## config.mk

```make
export PLATFORM = asap7
export DESIGN_NAME = id_decode_stage
export DESIGN_NICKNAME = d
export VERILOG_FILES = /design/src/rtl/id_decode_stage_pkg.sv /design/src/rtl/id_decode_stage_instr_field_decode.sv /design/src/rtl/id_decode_stage.sv
export SDC_FILE = /design/constraint.sdc
export NUM_CORES = 1
export LEC_CHECK = 0
export BUFFER_PORTS_ARGS = -buffer_cell BUFx2_ASAP7_75t_R
export CAP_MARGIN = 0
export CORE_ASPECT_RATIO = 0.75
export CORE_MARGIN = 1
export CORE_UTILIZATION = 50
export CORNER = BC
export DETAILED_ROUTE_END_ITERATION = 8
export GPL_ROUTABILITY_DRIVEN = 0
export PLACE_DENSITY_LB_ADDON = 0.05
export SETUP_SLACK_MARGIN = 15.0
export SYNTH_ARGS = -nofsm -noshare
export SYNTH_HDL_FRONTEND = slang
export SYNTH_SLANG_ARGS = --single-unit
```

## constraint.sdc

```tcl
# times in ps, capacitances in fF
create_clock -name clk -period 447 [get_ports clk]
set_clock_uncertainty 5 [all_clocks]
set_input_delay 67.05 -clock clk [delete_from_list [all_inputs] [get_ports clk]]
set_output_delay 67.05 -clock clk [all_outputs]
set_load 0.5 [all_outputs]
```

## src/rtl/id_decode_stage_pkg.sv

```systemverilog
// Shared ISA constants, default field widths and opcode classification for the decode stage.
// No logic or latency of its own.
// No flow control of its own.
package id_decode_stage_pkg;

  // Default instruction layout: opcode | r_i | r_j | r_k | imme, packed from the MSB down.
  localparam int INSTR_SIZE_DEF = 32;
  localparam int CODE_SIZE_DEF  = 6;
  localparam int REG_SIZE_DEF   = 5;
  localparam int IMME_SIZE_DEF  = 11;
  localparam int DATA_SIZE_DEF  = 32;
  localparam int SIGN_EXT_DEF   = 1;
  localparam int HCNT_SIZE_DEF  = 16;

  // Memory opcodes and the ALU function they always use for address generation.
  localparam int LW_CODE_DEF  = 2;
  localparam int SW_CODE_DEF  = 3;
  localparam int ADD_FUNC_DEF = 1;

  // Opcode class flags carried along with every decoded instruction.
  typedef struct packed {
    logic is_load;
    logic is_store;
  } op_flags_t;

  // Classify an opcode against the configured load/store codes.
  function automatic op_flags_t classify_op(input logic [31:0] code,
                                            input logic [31:0] lw_code,
                                            input logic [31:0] sw_code);
    op_flags_t f;
    f.is_load  = (code == lw_code);
    f.is_store = (code == sw_code);
    return f;
  endfunction

endpackage

```

## src/rtl/id_decode_stage_instr_field_decode.sv

```systemverilog
// Splits an instruction word into fields, overrides the function for loads/stores, extends the immediate.
// Purely combinational, zero latency.
// No flow control; the caller decides when the result is used.
module instr_field_decode
  import id_decode_stage_pkg::*;
#(
  parameter int INSTR_SIZE = INSTR_SIZE_DEF,
  parameter int CODE_SIZE  = CODE_SIZE_DEF,
  parameter int REG_SIZE   = REG_SIZE_DEF,
  parameter int IMME_SIZE  = IMME_SIZE_DEF,
  parameter int DATA_SIZE  = DATA_SIZE_DEF,
  parameter int SIGN_EXT   = SIGN_EXT_DEF,
  parameter int LW_CODE    = LW_CODE_DEF,
  parameter int SW_CODE    = SW_CODE_DEF,
  parameter int ADD_FUNC   = ADD_FUNC_DEF
) (
  input  logic [INSTR_SIZE-1:0] instr,
  output logic [CODE_SIZE-1:0]  code,
  output logic [REG_SIZE-1:0]   r_i,
  output logic [REG_SIZE-1:0]   r_j,
  output logic [REG_SIZE-1:0]   r_k,
  output logic [IMME_SIZE-1:0]  imme,
  output logic [DATA_SIZE-1:0]  imme_ext,
  output logic [IMME_SIZE-1:0]  i_func,
  output op_flags_t             flags
);

  // Bit positions of each field, walking down from the MSB.
  localparam int CODE_LSB = INSTR_SIZE - CODE_SIZE;
  localparam int RI_LSB   = CODE_LSB - REG_SIZE;
  localparam int RJ_LSB   = RI_LSB - REG_SIZE;
  localparam int RK_LSB   = RJ_LSB - REG_SIZE;
  localparam int IM_LSB   = RK_LSB - IMME_SIZE;

  assign code = instr[CODE_LSB +: CODE_SIZE];
  assign r_i  = instr[RI_LSB +: REG_SIZE];
  assign r_j  = instr[RJ_LSB +: REG_SIZE];
  assign r_k  = instr[RK_LSB +: REG_SIZE];
  assign imme = instr[IM_LSB +: IMME_SIZE];

  // Any bits below the immediate carry no meaning for this ISA.
  generate
    if (IM_LSB > 0) begin : g_low_bits
      logic unused_low_bits;
      assign unused_low_bits = ^instr[IM_LSB-1:0];
    end
  endgenerate

  // Immediate widening: sign- or zero-fill above the raw field, plain copy when widths match.
  generate
    if (DATA_SIZE > IMME_SIZE) begin : g_ext
      logic fill_bit;
      assign fill_bit = (SIGN_EXT != 0) ? imme[IMME_SIZE-1] : 1'b0;
      assign imme_ext = {{(DATA_SIZE-IMME_SIZE){fill_bit}}, imme};
    end else begin : g_copy
      assign imme_ext = imme;
    end
  endgenerate

  // Opcode classes; loads and stores compute an address, so their function is forced to ADD.
  always_comb begin
    flags  = classify_op(32'(code), 32'(LW_CODE), 32'(SW_CODE));
    i_func = imme;
    if (flags.is_load || flags.is_store) begin
      i_func = IMME_SIZE'(ADD_FUNC);
    end
  end

endmodule

```

## src/rtl/id_decode_stage.sv

```systemverilog
// Instruction decode pipeline register with load-use bubble insertion, flush and hazard counting.
// Latency 1 cycle from input handshake to out_valid; 1 instr/cycle when no hazard.
// in_ready drops while a held entry is stalled by out_ready=0 or while a load-use bubble is inserted.
module id_decode_stage
  import id_decode_stage_pkg::*;
#(
  parameter int INSTR_SIZE = INSTR_SIZE_DEF,
  parameter int CODE_SIZE  = CODE_SIZE_DEF,
  parameter int REG_SIZE   = REG_SIZE_DEF,
  parameter int IMME_SIZE  = IMME_SIZE_DEF,
  parameter int DATA_SIZE  = DATA_SIZE_DEF,
  parameter int SIGN_EXT   = SIGN_EXT_DEF,
  parameter int LW_CODE    = LW_CODE_DEF,
  parameter int SW_CODE    = SW_CODE_DEF,
  parameter int ADD_FUNC   = ADD_FUNC_DEF,
  parameter int HCNT_SIZE  = HCNT_SIZE_DEF
) (
  input  logic                  clk,
  input  logic                  rst_n,
  input  logic                  flush,
  input  logic                  in_valid,
  output logic                  in_ready,
  input  logic [INSTR_SIZE-1:0] instr,
  output logic                  out_valid,
  input  logic                  out_ready,
  output logic [CODE_SIZE-1:0]  i_code,
  output logic [REG_SIZE-1:0]   r_i,
  output logic [REG_SIZE-1:0]   r_j,
  output logic [REG_SIZE-1:0]   r_k,
  output logic [IMME_SIZE-1:0]  imme,
  output logic [DATA_SIZE-1:0]  imme_ext,
  output logic [IMME_SIZE-1:0]  i_func,
  output logic                  is_load,
  output logic                  is_store,
  output logic                  hazard,
  output logic [HCNT_SIZE-1:0]  hazard_cnt
);

  // One decoded instruction as held in the pipeline register.
  typedef struct packed {
    logic [CODE_SIZE-1:0] code;
    logic [REG_SIZE-1:0]  r_i;
    logic [REG_SIZE-1:0]  r_j;
    logic [REG_SIZE-1:0]  r_k;
    logic [IMME_SIZE-1:0] imme;
    logic [DATA_SIZE-1:0] imme_ext;
    logic [IMME_SIZE-1:0] i_func;
    op_flags_t            flags;
  } dec_entry_t;

  dec_entry_t           dec_in;
  dec_entry_t           ent_q, ent_d;
  logic                 valid_q, valid_d;
  logic [HCNT_SIZE-1:0] hcnt_q, hcnt_d;
  logic                 accept;

  // The same decoder feeds both the hazard comparison and the register input.
  instr_field_decode #(
    .INSTR_SIZE (INSTR_SIZE),
    .CODE_SIZE  (CODE_SIZE),
    .REG_SIZE   (REG_SIZE),
    .IMME_SIZE  (IMME_SIZE),
    .DATA_SIZE  (DATA_SIZE),
    .SIGN_EXT   (SIGN_EXT),
    .LW_CODE    (LW_CODE),
    .SW_CODE    (SW_CODE),
    .ADD_FUNC   (ADD_FUNC)
  ) u_dec (
    .instr    (instr),
    .code     (dec_in.code),
    .r_i      (dec_in.r_i),
    .r_j      (dec_in.r_j),
    .r_k      (dec_in.r_k),
    .imme     (dec_in.imme),
    .imme_ext (dec_in.imme_ext),
    .i_func   (dec_in.i_func),
    .flags    (dec_in.flags)
  );

  // Load-use check: an incoming source matching a held load's destination; r_k is no source for loads, r0 never hazards.
  always_comb begin
    hazard = 1'b0;
    if (in_valid && valid_q && ent_q.flags.is_load && (ent_q.r_i != '0)) begin
      if (dec_in.r_j == ent_q.r_i) begin
        hazard = 1'b1;
      end
      if ((dec_in.r_k == ent_q.r_i) && !dec_in.flags.is_load) begin
        hazard = 1'b1;
      end
    end
  end

  assign in_ready = !hazard && (!valid_q || out_ready);
  assign accept   = in_valid && in_ready;

  // Next register state: flush beats capture, capture beats drain, otherwise hold.
  always_comb begin
    valid_d = valid_q;
    ent_d   = ent_q;
    if (flush) begin
      valid_d = 1'b0;
    end else if (accept) begin
      valid_d = 1'b1;
      ent_d   = dec_in;
    end else if (valid_q && out_ready) begin
      valid_d = 1'b0;
    end
  end

  // Hazard cycle counter, saturating at all-ones; a flushed cycle does not count.
  always_comb begin
    hcnt_d = hcnt_q;
    if (hazard && !flush && (hcnt_q != '1)) begin
      hcnt_d = hcnt_q + HCNT_SIZE'(1);
    end
  end

  // Pipeline register and counter; reset drops any held entry immediately.
  always_ff @(posedge clk or negedge rst_n) begin
    if (!rst_n) begin
      valid_q <= 1'b0;
      ent_q   <= '0;
      hcnt_q  <= '0;
    end else begin
      valid_q <= valid_d;
      ent_q   <= ent_d;
      hcnt_q  <= hcnt_d;
    end
  end

  assign out_valid  = valid_q;
  assign i_code     = ent_q.code;
  assign r_i        = ent_q.r_i;
  assign r_j        = ent_q.r_j;
  assign r_k        = ent_q.r_k;
  assign imme       = ent_q.imme;
  assign imme_ext   = ent_q.imme_ext;
  assign i_func     = ent_q.i_func;
  assign is_load    = ent_q.flags.is_load;
  assign is_store   = ent_q.flags.is_store;
  assign hazard_cnt = hcnt_q;

endmodule

```

=== Yosys cells after proc, flatten, opt, wreduce, memory -nomap -nowiden ===
Cells that the tools add are included.
W data, S select, Z words.

* Flip-flop bits (word level): 73
* Logic and storage cells: 43
* Input port bits: 37

* Multiplexer cells: 7
* Bitwise logic cells: 1
* $add $sub $neg: 1
* Equal/unequal tests: 5
* Reduce and logical (&&, ||, !) cells: 18

{| class="wikitable"
|+ Operators with widths
! operator !! number
|-
| $add A16 B1 Y16 const B || 1
|-
| $ne A16 B16 Y1 const B || 1
|-
| $eq A6 B2 Y1 const B || 2
|-
| $mux W11 || 1
|-
| $eq A5 B5 Y1 || 2
|-
| $logic_and A1 B1 Y1 || 9
|-
| $mux W1 || 6
|-
| $reduce_bool A5 Y1 || 1
|-
| $logic_not A1 Y1 || 4
|-
| $reduce_bool A3 Y1 || 1
|-
| $logic_or A1 B1 Y1 || 2
|-
| $reduce_and A2 Y1 || 1
|-
| $not A1 Y1 || 1
|}

=== Logic depth before layout (Yosys ltp) ===
Gate-level depths: netlist (run 1).

* Depth after elaboration: 10
* Depth in mapped cells: 6
* Gate-level depth less buffers: 5

=== By module ===
From an unflattened synthesis (run 1), not the netlist that was laid out.

* Cells, all modules: 523
* Area, all modules: 73.060 um2

{| class="wikitable"
|+ By module, submodules not included
! module !! area an instance (um2) !! cells each !! instances
|-
| id_decode_stage || 65.158 || 439 || 1
|-
| instr_field_decode || 7.902 || 84 || 1
|}

=== Least setup slack after synthesis (run 1) ===
OpenSTA, ideal clock, no wires.

* Path kind: input-to-output
* Start point: input instr[29]
* End point: output in_ready
* Setup slack: 186.8 ps
* Buffers on the path: 1
* Stages on the path: 6
* Arrival time: 188.1 ps
* Cells stage by stage: OR4x1 > OR3x1 > AOI21x1 > BUFx3 > NOR2x2 > NOR2x1

* Longest elaborated chain between the ends: 7

{| class="wikitable"
|+ Ends and longest elaborated chain
! item !! RTL line !! source
|-
| start: declaration || id_decode_stage.sv:23 || <nowiki>input logic [INSTR_SIZE-1:0] instr,</nowiki>
|-
| $eq A6 B2 Y1 || id_decode_stage_pkg.sv:31 || <nowiki>f.is_load = (code == lw_code);</nowiki>
|-
| $logic_not A1 Y1 || id_decode_stage.sv:87 || <nowiki>if ((dec_in.r_k == ent_q.r_i) && !dec_in.flags.is_load) begin</nowiki>
|-
| $logic_and A1 B1 Y1 || id_decode_stage.sv:87 ||
|-
| $mux W1 || id_decode_stage.sv:87 ||
|-
| $mux W1 || id_decode_stage.sv:83 || <nowiki>if (in_valid && valid_q && ent_q.flags.is_load && (ent_q.r_i != '0)) begin</nowiki>
|-
| named net hazard || id_decode_stage.sv:35 || <nowiki>output logic hazard,</nowiki>
|-
| $logic_not A1 Y1 || id_decode_stage.sv:93 || <nowiki>assign in_ready = !hazard && (!valid_q || out_ready);</nowiki>
|-
| $logic_and A1 B1 Y1 || id_decode_stage.sv:93 ||
|-
| end: declaration || id_decode_stage.sv:22 || <nowiki>output logic in_ready,</nowiki>
|}

The timed path passes the listed nets, and every way through them passes these cells.

=== Worst setup path in the final report (run 1) ===
* Start point: register ent_q (netlist bit r_i[3])
* End point: register ent_q (netlist bit imme_ext[9])

* Longest elaborated chain between the ends: 8

{| class="wikitable"
|+ Ends and longest elaborated chain
! item !! RTL line !! source
|-
| start: declaration || id_decode_stage.sv:52 || <nowiki>dec_entry_t ent_q, ent_d;</nowiki>
|-
| start signal: assignment || id_decode_stage.sv:126 || <nowiki>ent_q <= ent_d;</nowiki>
|-
| $eq A5 B5 Y1 (on tied branches) || id_decode_stage.sv:84, id_decode_stage.sv:87 ||
|-
| $mux W1 or $logic_and A1 B1 Y1 (tied branches) || id_decode_stage.sv:84, id_decode_stage.sv:87 ||
|-
| $mux W1 || id_decode_stage.sv:87 ||
|-
| $mux W1 (*) || id_decode_stage.sv:83 ||
|-
| $logic_not A1 Y1 (*) || id_decode_stage.sv:93 ||
|-
| $logic_and A1 B1 Y1 (*) || id_decode_stage.sv:93 ||
|-
| $logic_and A1 B1 Y1 (*) || id_decode_stage.sv:94 || <nowiki>assign accept = in_valid && in_ready;</nowiki>
|-
| $reduce_and A2 Y1 (no source line) (*) || -- ||
|}

Mark *: on every way between the ends. The rest lies on a longest branch, timed or not.
A chain may end at the register's enable or synchronous reset.

==> results.txt, run 1 <==
Status -> complete, no violations
CP endpoint kind -> flop
Row count -> 32
Max_slew headroom -> 36.2%
Pleak -> 0.0302 uW
Vias in the first global route -> 3547
Yosys cell types -> 24
Yosys reg bits -> 62
Root buf cell -> BUFx4
Clk sinks -> 62
Layout fillers -> 571
# hold bufs at CTS -> 0
Post CTS Setup Buffer Count -> 0
Data required, critical path -> 474 ps
WL final -> 1080 um
Placed cell count -> 570
Peak VDD IR -> 2.52 mV
Largest net degree at the start of global routing -> 63
Non-Filler Instances -> 586
Total power -> 547 uW
Commonest non-fill, non-tap cell in the layout -> BUFx2
R2R Path Start -> r_i[3]
Initial DRC count -> 125
Max Transition Viols Final -> 0
CTS tree -> done
WL per Instance -> 1.84 um
Num CTS Buffers -> 9
# port buffers -> 132
Max-cap violations -> 0
Syn Area/Cell -> 0.140 um2
H-tree lvl count -> 3
Worst EP arrival -> 350 ps
Worst-Margin Slew -> 204 ps
WHS Endpoint -> i_func[0]
IO Pins -> 133
Register area share after synthesis -> 46.1%
Design area -> 63.0 um2
Post-CTS sizing -> 0
Post-layout min period -> 323 ps
Hold Path Stages -> 1
Reg2Reg Setup Slack -> 124 ps
CP Max Fanout -> 52
Fin nets -> 554
Die X -> 13.7 um
Via count -> 3823
First-pass GRT wire length -> 1680 um
Pwr Density -> 8680 nW/um2
Antenna diodes -> 0
Post-DR vias/cell -> 6.52
Initial Util -> 50.8%
CTS Buffer Depth -> 2
R2R Path End -> imme_ext[9]
Core box area -> 100 um2
Dpl cell area -> 61.0 um2
Most frequent cells in the layout -> BUFx2, INVx1, DFFASRHQNx1, TIEHIx1, OA211x2
Share of layout cells above drive strength 1 -> 52.5%
Clock-pin slew on the worst setup and hold paths -> 16 ps
Worst Hold Class -> flop to flop
Worst setup path category -> flop to flop
Post-DP HPWL -> 780 um
Min-delay src -> i_func[0]
Final Hold Violating Endpoints -> 0
Initial DRT Pass Iterations -> 4
Routed Antenna Nets -> 0
Setup repair after global routing missed its margin -> false
YS warnings -> 1
CP startpoint kind -> flop
Post-Syn Area -> 51.0 um2
Synth-to-Final Area Change -> 23.7%
Final worst-path cycle share -> 72.4%
Die ar. -> 147 um2
Clock Latency Late Sink -> 45 ps
Sum of negative setup slack -> 0 ps
Cells after Synth -> 365
Die height -> 10.7 um
Gr usage total -> 9.16%
Fmax -> 3090 MHz
Finish-stage setup viols -> 0
Gr ovfl total -> 0
Worst Hold Margin -> 36.1 ps
Reg2reg path depth -> 5
Residual DRC -> 0
-- power breakdown --
group          internal (uW)  switching (uW)  total (uW)  leakage (uW)
Combinational           86.7            70.8         158        0.0216
Clock                    115            75.7         190       0.00173
Sequential               187            12.5         199       0.00688
-- sequential cells by signal (all words and copies together) (netlist names) --
name / count
hazard_cnt: 16
i_func: 11
i_code: 6
r_j: 5
imme_ext: 11
is_store: 1
r_k: 5
r_i: 5
out_valid: 1
is_load: 1
-- synthesized netlist by cell type --
cell type	n	area share, %
BUFx2	46	6.6
AOI21x1	3	0.69
OA211x2	46	11
INVx1	68	5.8
BUFx3	4	0.69
OR3x1	11	1.9
OAI21x1	2	0.46
OA21x2	3	0.60
OR5x1	4	0.92
AO21x2	39	7.8
OR4x2	1	0.23
DFFASRHQNx1	62	46
AND5x1	3	0.69
BUFx6f	5	1.4
XNOR2x2	7	2.2
XNOR2x1	6	2.1
AO21x1	6	1.0
OR2x2	4	0.69
NOR2x1	7	1.2
TIEHIx1	1	0.086
OR4x1	14	2.8
NOR2x2	1	0.29
XOR2x2	10	3.1
AND2x2	12	2.1
-- area by class of cell --
type,instances,area [um2],share of cell area (%)
Multi-Input combinational cell,179,20.0,31.8
Clock buffer,15,2.00,3.17
Timing Repair Buffer,135,9.89,15.7
Sequential cell,62,23.5,37.3
Tap cell,64,1.87,2.96
Inverter,68,2.97,4.72
Tie cell,62,2.71,4.30
Clock inverter,1,0.0729,0.116
-- metrics by stage --
stage	util, %	setup WS (ps)
floorplan	-	187
finish	62.8	124
CTS	62.8	122
global route	62.8	111
detailed placement	60.8	118
global placement	60.8	123
-- worst max path at each step --
stage	startpoint	slack, ps	cells after the start	endpoint
CTS	r_i[3]	122	5	in_ready
finish	r_i[3]	124	5	imme_ext[9]
detailed placement	in_valid	118	6	imme_ext[10]
global route	r_i[3]	111	5	i_func[8]
floorplan	instr[29]	187	6	in_ready
global placement	in_valid	123	6	imme_ext[10]
-- routing by layer --
metal | vias up | global-route usage [%] | wire, um
M7 | - | 0 | 0
M6 | 0 | 0 | 0
M5 | 0 | 3.47 | 63
M4 | 74 | 5.52 | 172
M3 | 343 | 16.2 | 455
M2 | 1992 | 20.4 | 386
M1 | 1414 | - | -
-- cells by family (layout without fill, tap and decap cells) --
| group | Yosys count | count (layout) | synth area share, % |
|---|---|---|---|
| AOI/OAI and AO/OA | 99 | 99 | 21.1 |
| xor gates and xnor gates | 23 | 23 | 7.41 |
| buffers and inverters | 123 | 219 | 14.5 |
| DFF | 62 | 62 | 46.1 |
| other | 1 | 62 | 0.0858 |
| and+or+nand+nor | 57 | 57 | 10.8 |
-- worst max-delay path, stage by stage (launching register included) --
cell	delay [ps]
DFFASRHQNx1	52
AND5x1	27
OR4x2	78
OAI21x1	69
BUFx3	44
AO21x2	24
Note: power is estimated with default switching activity, not from simulation.
==> run 2, diff against run 1 <==
==> constraint.sdc (replaced) <==
# times in ps, capacitances in fF
create_clock -name clk -period 315 [get_ports clk]
set_clock_uncertainty 5 [all_clocks]
set_input_delay 47.25 -clock clk [delete_from_list [all_inputs] [get_ports clk]]
set_output_delay 47.25 -clock clk [all_outputs]
set_load 0.5 [all_outputs]
==> run 2 against run 1 <==
Critical path type is now flop to output port. Critical path depth increased by 2. Register-to-register slack got worse by 62 ps. Utilization increased by 0.73 points. Via count increased by 2.7%. Non-clock buffer count increased by 6. Final area increased by 1.2%. Global-route usage increased by 0.22 points. Die area unchanged. Sequential share of layout area decreased by 0.43 points.
==> results.txt, run 2 (same netlist as run 1, synthesis figures left out) <==
Status -> complete, no violations
Final Hold Violating Endpoints -> 0 (unchanged)
Multi-input logic area -> 20.1 um2 (+0.51%)
Via count -> 3928 (+2.7%)
Pleak -> 0.0313 uW (+3.7%)
Setup repair after global routing missed its margin -> false
Sum of negative setup slack -> 0 ps (unchanged)
CP delay by family, top -> simple AND/OR/NAND/NOR gates
First-pass GRT wire length -> 1730 um (+2.8%)
Routed Antenna Nets -> 0 (unchanged)
Die height -> 10.7 um (unchanged)
Placed cell count -> 573 (+0.53%)
Min-delay src -> out_ready
Fmax -> 3450 MHz
Gr usage total -> 9.37% (+0.22 points)
Gr ovfl total -> 0 (unchanged)
CP max stage cell -> DFFASRHQNx1
Worst EP arrival -> 238 ps (-113 ps)
Largest register FFs -> 16 (unchanged)
IO Pins -> 133 (unchanged)
CP startpoint kind -> flop
Worst Hold Class -> input port to flop
CTS Buffer Depth -> 2 (unchanged)
Core box area -> 100 um2 (unchanged)
Die ar. -> 147 um2 (unchanged)
WL M3 -> 456 um (+0.22%)
CP endpoint kind -> output port
Max-cap violations -> 0 (unchanged)
Synth-to-Final Area Change -> 25.1%
CTS tree -> done
Final worst-path cycle share -> 92.1%
Register area -> 23.5 um2 (unchanged)
Most frequent cells in the layout -> BUFx2, INVx1, DFFASRHQNx1, TIEHIx1, OA211x2
Root buf cell -> BUFx4
Clock-pin slew on the worst setup and hold paths -> 16 ps (about the same)
Initial Util -> 50.8% (unchanged)
Row count -> 32 (unchanged)
# hold bufs at CTS -> 0 (unchanged)
Finish-stage setup viols -> 0 (unchanged)
Layout fillers -> 571 (unchanged)
Crit path cell chain -> XOR2x2, AND5x1, AOI21x1, BUFx10, NOR2x2, NOR2x1, BUFx2
Data required, critical path -> 263 ps (-211 ps)
Post-layout min period -> 290 ps
Max Transition Viols Final -> 0 (unchanged)
H-tree lvl count -> 3 (unchanged)
Num CTS Buffers -> 9 (unchanged)
WL per Instance -> 1.86 um (+1.3%)
Clk sinks -> 62 (unchanged)
Largest net degree at the start of global routing -> 63 (unchanged)
Commonest non-fill, non-tap cell in the layout -> BUFx2
Top Metal Used -> M5
Vias in the first global route -> 3533 (-0.39%)
Antenna diodes -> 0 (unchanged)
Non-Filler Instances -> 593 (+1.2%)
Clock Latency Late Sink -> 46 ps (about the same)
# port buffers -> 132 (unchanged)
Max incr delay on CP -> 53 ps (-25 ps)
Pwr Density -> 11900 nW/um2 (+37%)
Critical path buffers and inverters -> 2 (+1)
Initial DRC count -> 130 (+4.0%)
Die X -> 13.7 um (unchanged)
Residual DRC -> 0 (unchanged)
Worst-Margin Slew -> 212 ps (+7.80 ps)
Share of layout cells above drive strength 1 -> 52.9% (+0.44 points)
Max_slew headroom -> 33.8% (-2.4 points)
Post-DR vias/cell -> 6.62 (+1.5%)
CP Launch Point -> r_i[4]
WL M2 -> 417 um (+8.0%)
Initial DRT Pass Iterations -> 3 (-1)
Peak VDD IR -> 2.91 mV (+15%)
Detail Route M4 WL -> 173 um (+0.58%)
Worst setup path category -> flop to output port
R2R Path Start -> r_i[2]
CP Max Fanout -> 32 (-38%)
Fin nets -> 561 (+1.3%)
WL final -> 1100 um (+2.5%)
Post-DP HPWL -> 810 um (+3.8%)
Reg2Reg Setup Slack -> 61 ps (-62 ps)
[run 2: final timing paths]
| kind | endpoint | depth (start not counted) |
|---|---|---|
| setup reg to reg | hazard_cnt[2] | 6 |
| max in group asynchronous | i_code[1] | 1 |
| hold reg to reg | i_func[0] | 1 |
| setup / recovery | in_ready | 7 |
| min in group asynchronous | imme_ext[4] | 1 |
| hold / removal | out_valid | 3 |
[run 2: cell type report]
class / count / area share, %
Inverter: 68 / 4.66
Clock buffer: 12 / 2.45
Sequential cell: 62 / 36.9
Tie cell: 62 / 4.25
Tap cell: 64 / 2.93
Clock inverter: 4 / 0.503
Multi-Input combinational cell: 180 / 31.6
Timing Repair Buffer: 141 / 16.8
[run 2: metal layers]
layer | global-route usage [%] | vias to the layer above
M2 | 22.2 | 2102
M6 | 0 | 0
M5 | 3.35 | 0
M7 | 0 | -
M1 | - | 1431
M3 | 15.8 | 323
M4 | 5.41 | 72
[run 2: per-stage QoR]
stage	instance area (um2)	hold slack [ps]	utilization [%]	power [uW]	setup WS (ps)
floorplan	53.6	25.3	-	446	92.1
global placement	61.5	34.5	61.3	514	63.3
detailed placement	61.5	35.2	61.3	516	60.0
CTS	63.4	18.0	63.2	761	18.4
global route	63.8	18.5	63.6	784	16.0
finish	63.8	19.7	63.6	758	24.9
[run 2: timing repair]
action / 4_1_cts / 5_1_grt
cloned: 1 / 0
setup buffers: 0 / 3
pin swaps: 1 / 1
endpoints found under the hold margin: 0 / 0
gates resized for setup: 0 / 1
setup endpoints to repair: 1 / 1
[run 2: where the power goes]
part / internal [uW] / leakage [uW] / switching [uW]
sequential: 265 / 0.00688 / 18.3
combinational: 128 / 0.0230 / 102
clock: 132 / 0.00152 / 112
[run 2: worst register-to-register path, stage by stage (launching register included)]
cell and delay, ps:
DFFASRHQNx1 53, AND5x1 29, OR4x2 35, BUFx3 22
AO21x1 38, OR5x1 39, XNOR2x2 21
==> run 3, diff against run 2 <==
--- a/config.mk
+++ b/config.mk
@@ -5,6 +5,7 @@
 export SDC_FILE = /design/constraint.sdc
 export NUM_CORES = 1
 export LEC_CHECK = 0
+export ABC_AREA = 1
 export BUFFER_PORTS_ARGS = -buffer_cell BUFx2_ASAP7_75t_R
 export CAP_MARGIN = 0
 export CORE_ASPECT_RATIO = 0.75
@@ -13,7 +14,7 @@
 export CORNER = BC
 export DETAILED_ROUTE_END_ITERATION = 8
 export GPL_ROUTABILITY_DRIVEN = 0
-export PLACE_DENSITY_LB_ADDON = 0.05
+export PLACE_DENSITY = 0.77
 export SETUP_SLACK_MARGIN = 15.0
 export SYNTH_ARGS = -nofsm -noshare
 export SYNTH_HDL_FRONTEND = slang
==> run 3 against run 2 <==
Clock power about the same. Register-to-register slack worse by 14 ps. Fmax up 6.9%. Sequential share of layout area down 5.6 points. Hold slack worse by 7.6 ps. Sequential power down 3%. Via count up 5.0%. Clock-buffer cell count up 2. Critical path type unchanged. Largest power group unchanged. Highest routed layer unchanged.
==> results.txt, run 3 <==
Reg2reg path depth -> 8 (+2)
Initial Util -> 51.2% (+0.37 points)
Finish-stage setup viols -> 0 (unchanged)
Core box area -> 121 um2 (+21%)
Worst Hold Class -> input port to flop
Final Hold Violating Endpoints -> 0 (unchanged)
YS warnings -> 1 (unchanged)
Worst EP arrival -> 219 ps (-19 ps)
First-pass GRT wire length -> 1880 um (+9.0%)
R2R Path End -> hazard_cnt[13]
Synth-to-Final Area Change -> 21.4%
Root buf cell -> BUFx4
Die height -> 11.6 um (+8.3%)
Post-Syn Area -> 61.9 um2 (+21%)
Clk sinks -> 62 (unchanged)
Gr usage total -> 8.44% (-0.93 points)
Cell repeated most along the worst path -> NAND2x1
Syn Area/Cell -> 0.137 um2 (-2.1%)
Antenna diodes -> 0 (unchanged)
Routed Antenna Nets -> 0 (unchanged)
Most frequent cells in the layout -> BUFx2, NAND2x1, INVx1
Min-delay src -> instr[24]
Commonest non-fill, non-tap cell in the layout -> BUFx2
Final Util -> 62.1% (-1.4 points)
Die ar. -> 173 um2 (+18%)
Cells after Synth -> 453 (+24%)
Clock-pin slew on the worst setup and hold paths -> 15 ps (-2 ps)
Total power -> 764 uW (+0.78%)
CTS Buffer Depth -> 2 (unchanged)
Top Metal Used -> M5
Via count -> 4124 (+5.0%)
WL M3 -> 517 um (+13%)
Non-Filler Instances -> 692 (+17%)
Primary FF master, synth -> DFFASRHQNx1
Max incr delay on CP -> 54 ps (about the same)
Top cell type's share of synthesized area -> 38.0% (-8.1 points)
Residual DRC -> 0 (unchanged)
Ys async rst share -> 100% (unchanged)
Yosys cell types -> 25 (+4.2%)
Detail Route M4 WL -> 117 um (-32%)
Fmax -> 3690 MHz (+6.9%)
Yosys reg bits -> 62 (unchanged)
Pwr Density -> 10200 nW/um2 (-15%)
WHS Endpoint -> r_i[3]
CP endpoint kind -> output port
Worst-Margin Slew -> 218 ps (+6.05 ps)
WL per Instance -> 1.68 um (-9.7%)
H-tree lvl count -> 3 (unchanged)
Max-cap violations -> 0 (unchanged)
CP max stage cell -> DFFASRHQNx1
Clock Latency Late Sink -> 46 ps (about the same)
Row count -> 35 (+9.4%)
R2R Path Start -> hazard_cnt[0]
Worst setup path category -> flop to output port
# hold bufs at CTS -> 0 (unchanged)
CP Max Fanout -> 5 (-84%)
Largest register FFs -> 16 (unchanged)
Final worst-path cycle share -> 86.1% (-6.0 points)
Post CTS Setup Buffer Count -> 0 (unchanged)
Hold Path Stages -> 3 (unchanged)
Count leader, synth -> NAND2x1
Post-DP HPWL -> 897 um (+11%)
CP startpoint kind -> flop
Slack of the critical path -> 43.7 ps (+18.8 ps)
Status -> complete, no violations
Sum of negative setup slack -> 0 ps (unchanged)
Vias in the first global route -> 3870 (+9.5%)
WL M2 -> 464 um (+11%)
Yosys top cell by area -> DFFASRHQNx1
Setup repair after global routing missed its margin -> false
Commonest cells post-synth -> NAND2x1, INVx1, DFFASRHQNx1
IO Pins -> 133 (unchanged)
Post-layout min period -> 271 ps (-18.8 ps)
Post-DR vias/cell -> 5.96 (-10%)
Pre-CTS setup slack -> 51.2 ps (-8.79 ps)
Share of layout cells above drive strength 1 -> 33.0% (-20 points)
Die X -> 14.8 um (+8.7%)
Peak VDD IR -> 2.68 mV (-8.0%)
Largest net degree at the start of global routing -> 63 (unchanged)
WL final -> 1160 um (+5.3%)
Post-CTS sizing -> 0 (unchanged)
Num CTS Buffers -> 9 (unchanged)
Placed cell count -> 676 (+18%)
Gr ovfl total -> 0 (unchanged)
Max Transition Viols Final -> 0 (unchanged)
Initial DRT Pass Iterations -> 3 (unchanged)
Fin nets -> 654 (+17%)
Register area share after synthesis -> 38.0% (-8.1 points)
Pleak -> 0.0400 uW (+28%)
Ranking of synthesized cells by area -> DFFASRHQNx1, NAND2x1, NAND3x1
CTS tree -> done
Data required, critical path -> 263 ps (about the same)
# port buffers -> 132 (unchanged)
Reg2Reg Setup Slack -> 48 ps (-14 ps)
Initial DRC count -> 54 (-58%)
Max_slew headroom -> 31.9% (-1.9 points)
Crit path cell chain -> XOR2x2, NAND2x1, NOR2x1, NAND2x1, AOI21x1, NOR2x2, BUFx2
-- run 3: cell types whose count changed after synthesis, moves of 10 or more --
cell,delta
NAND2x1,+108
OAI21x1,+13
AO21x2,-39
NOR2x1,+23
OA211x2,-46
NOR3x1,+11
NAND3x1,+49
OR4x1,-14
OR3x1,-10
XOR2x2,+12
-- run 3: final cells by class --
class | instances | area (um2)
tie | 62 | 2.71
fill | 636 | 45.8
clock inverter | 2 | 0.146
timing repair buffer | 141 | 10.6
multi-input combinational | 270 | 31.3
clock buffer | 14 | 1.71
inverter | 71 | 3.16
tap | 70 | 2.04
sequential | 62 | 23.5
-- run 3: worst max path at each step --
| stage | cells past startpoint | slack (ps) | to | start |
|---|---|---|---|---|
| 3_5_place_dp | 8 | 51 | hazard_cnt[11] | hazard_cnt[0] |
| 2_1_floorplan | 8 | 69 | hazard_cnt[11] | hazard_cnt[0] |
| 3_3_place_gp | 8 | 57 | hazard_cnt[12] | hazard_cnt[0] |
| 4_1_cts | 7 | 41 | in_ready | r_i[2] |
| 5_1_grt | 8 | 35 | hazard_cnt[13] | hazard_cnt[0] |
| 6_report | 7 | 44 | in_ready | r_i[2] |
-- run 3: layer usage --
metal	up-vias	global-route usage (%)
M7	-	0
M6	0	0
M5	0	3.57
M4	76	3.80
M3	237	15.3
M2	2214	19.1
M1	1597	-
-- run 3: cells by family after synthesis --
logic type	share of synthesized area, %
compound gates	4.92
xor+xnor	6.22
buf+inv	11.4
flops	38.0
other cells	0.0707
simple gates	39.4
-- run 3: worst max-delay path, delay by kind of cell, from the launching register on --
kind	cells	cell delay, ps
and+or+nand+nor	4	56
DFF	1	54
xor gates and xnor gates	1	27
buffers and inverters	1	18
AOI/OAI and AO/OA	1	17
-- run 3: power breakdown --
| group | total, uW | internal (uW) | switching [uW] |
|---|---|---|---|
| combinational | 246 | 114 | 132 |
| clock | 243 | 136 | 107 |
| sequential | 275 | 261 | 14.4 |
-- run 3: metrics by stage --
step                hold slack (ps)  instance area [um2]
finish                         12.1                 75.2
global route                   9.93                 75.2
CTS                            10.5                 75.2
detailed placement             37.7                 73.3
global placement               37.7                 73.3
floorplan                      25.3                 64.6
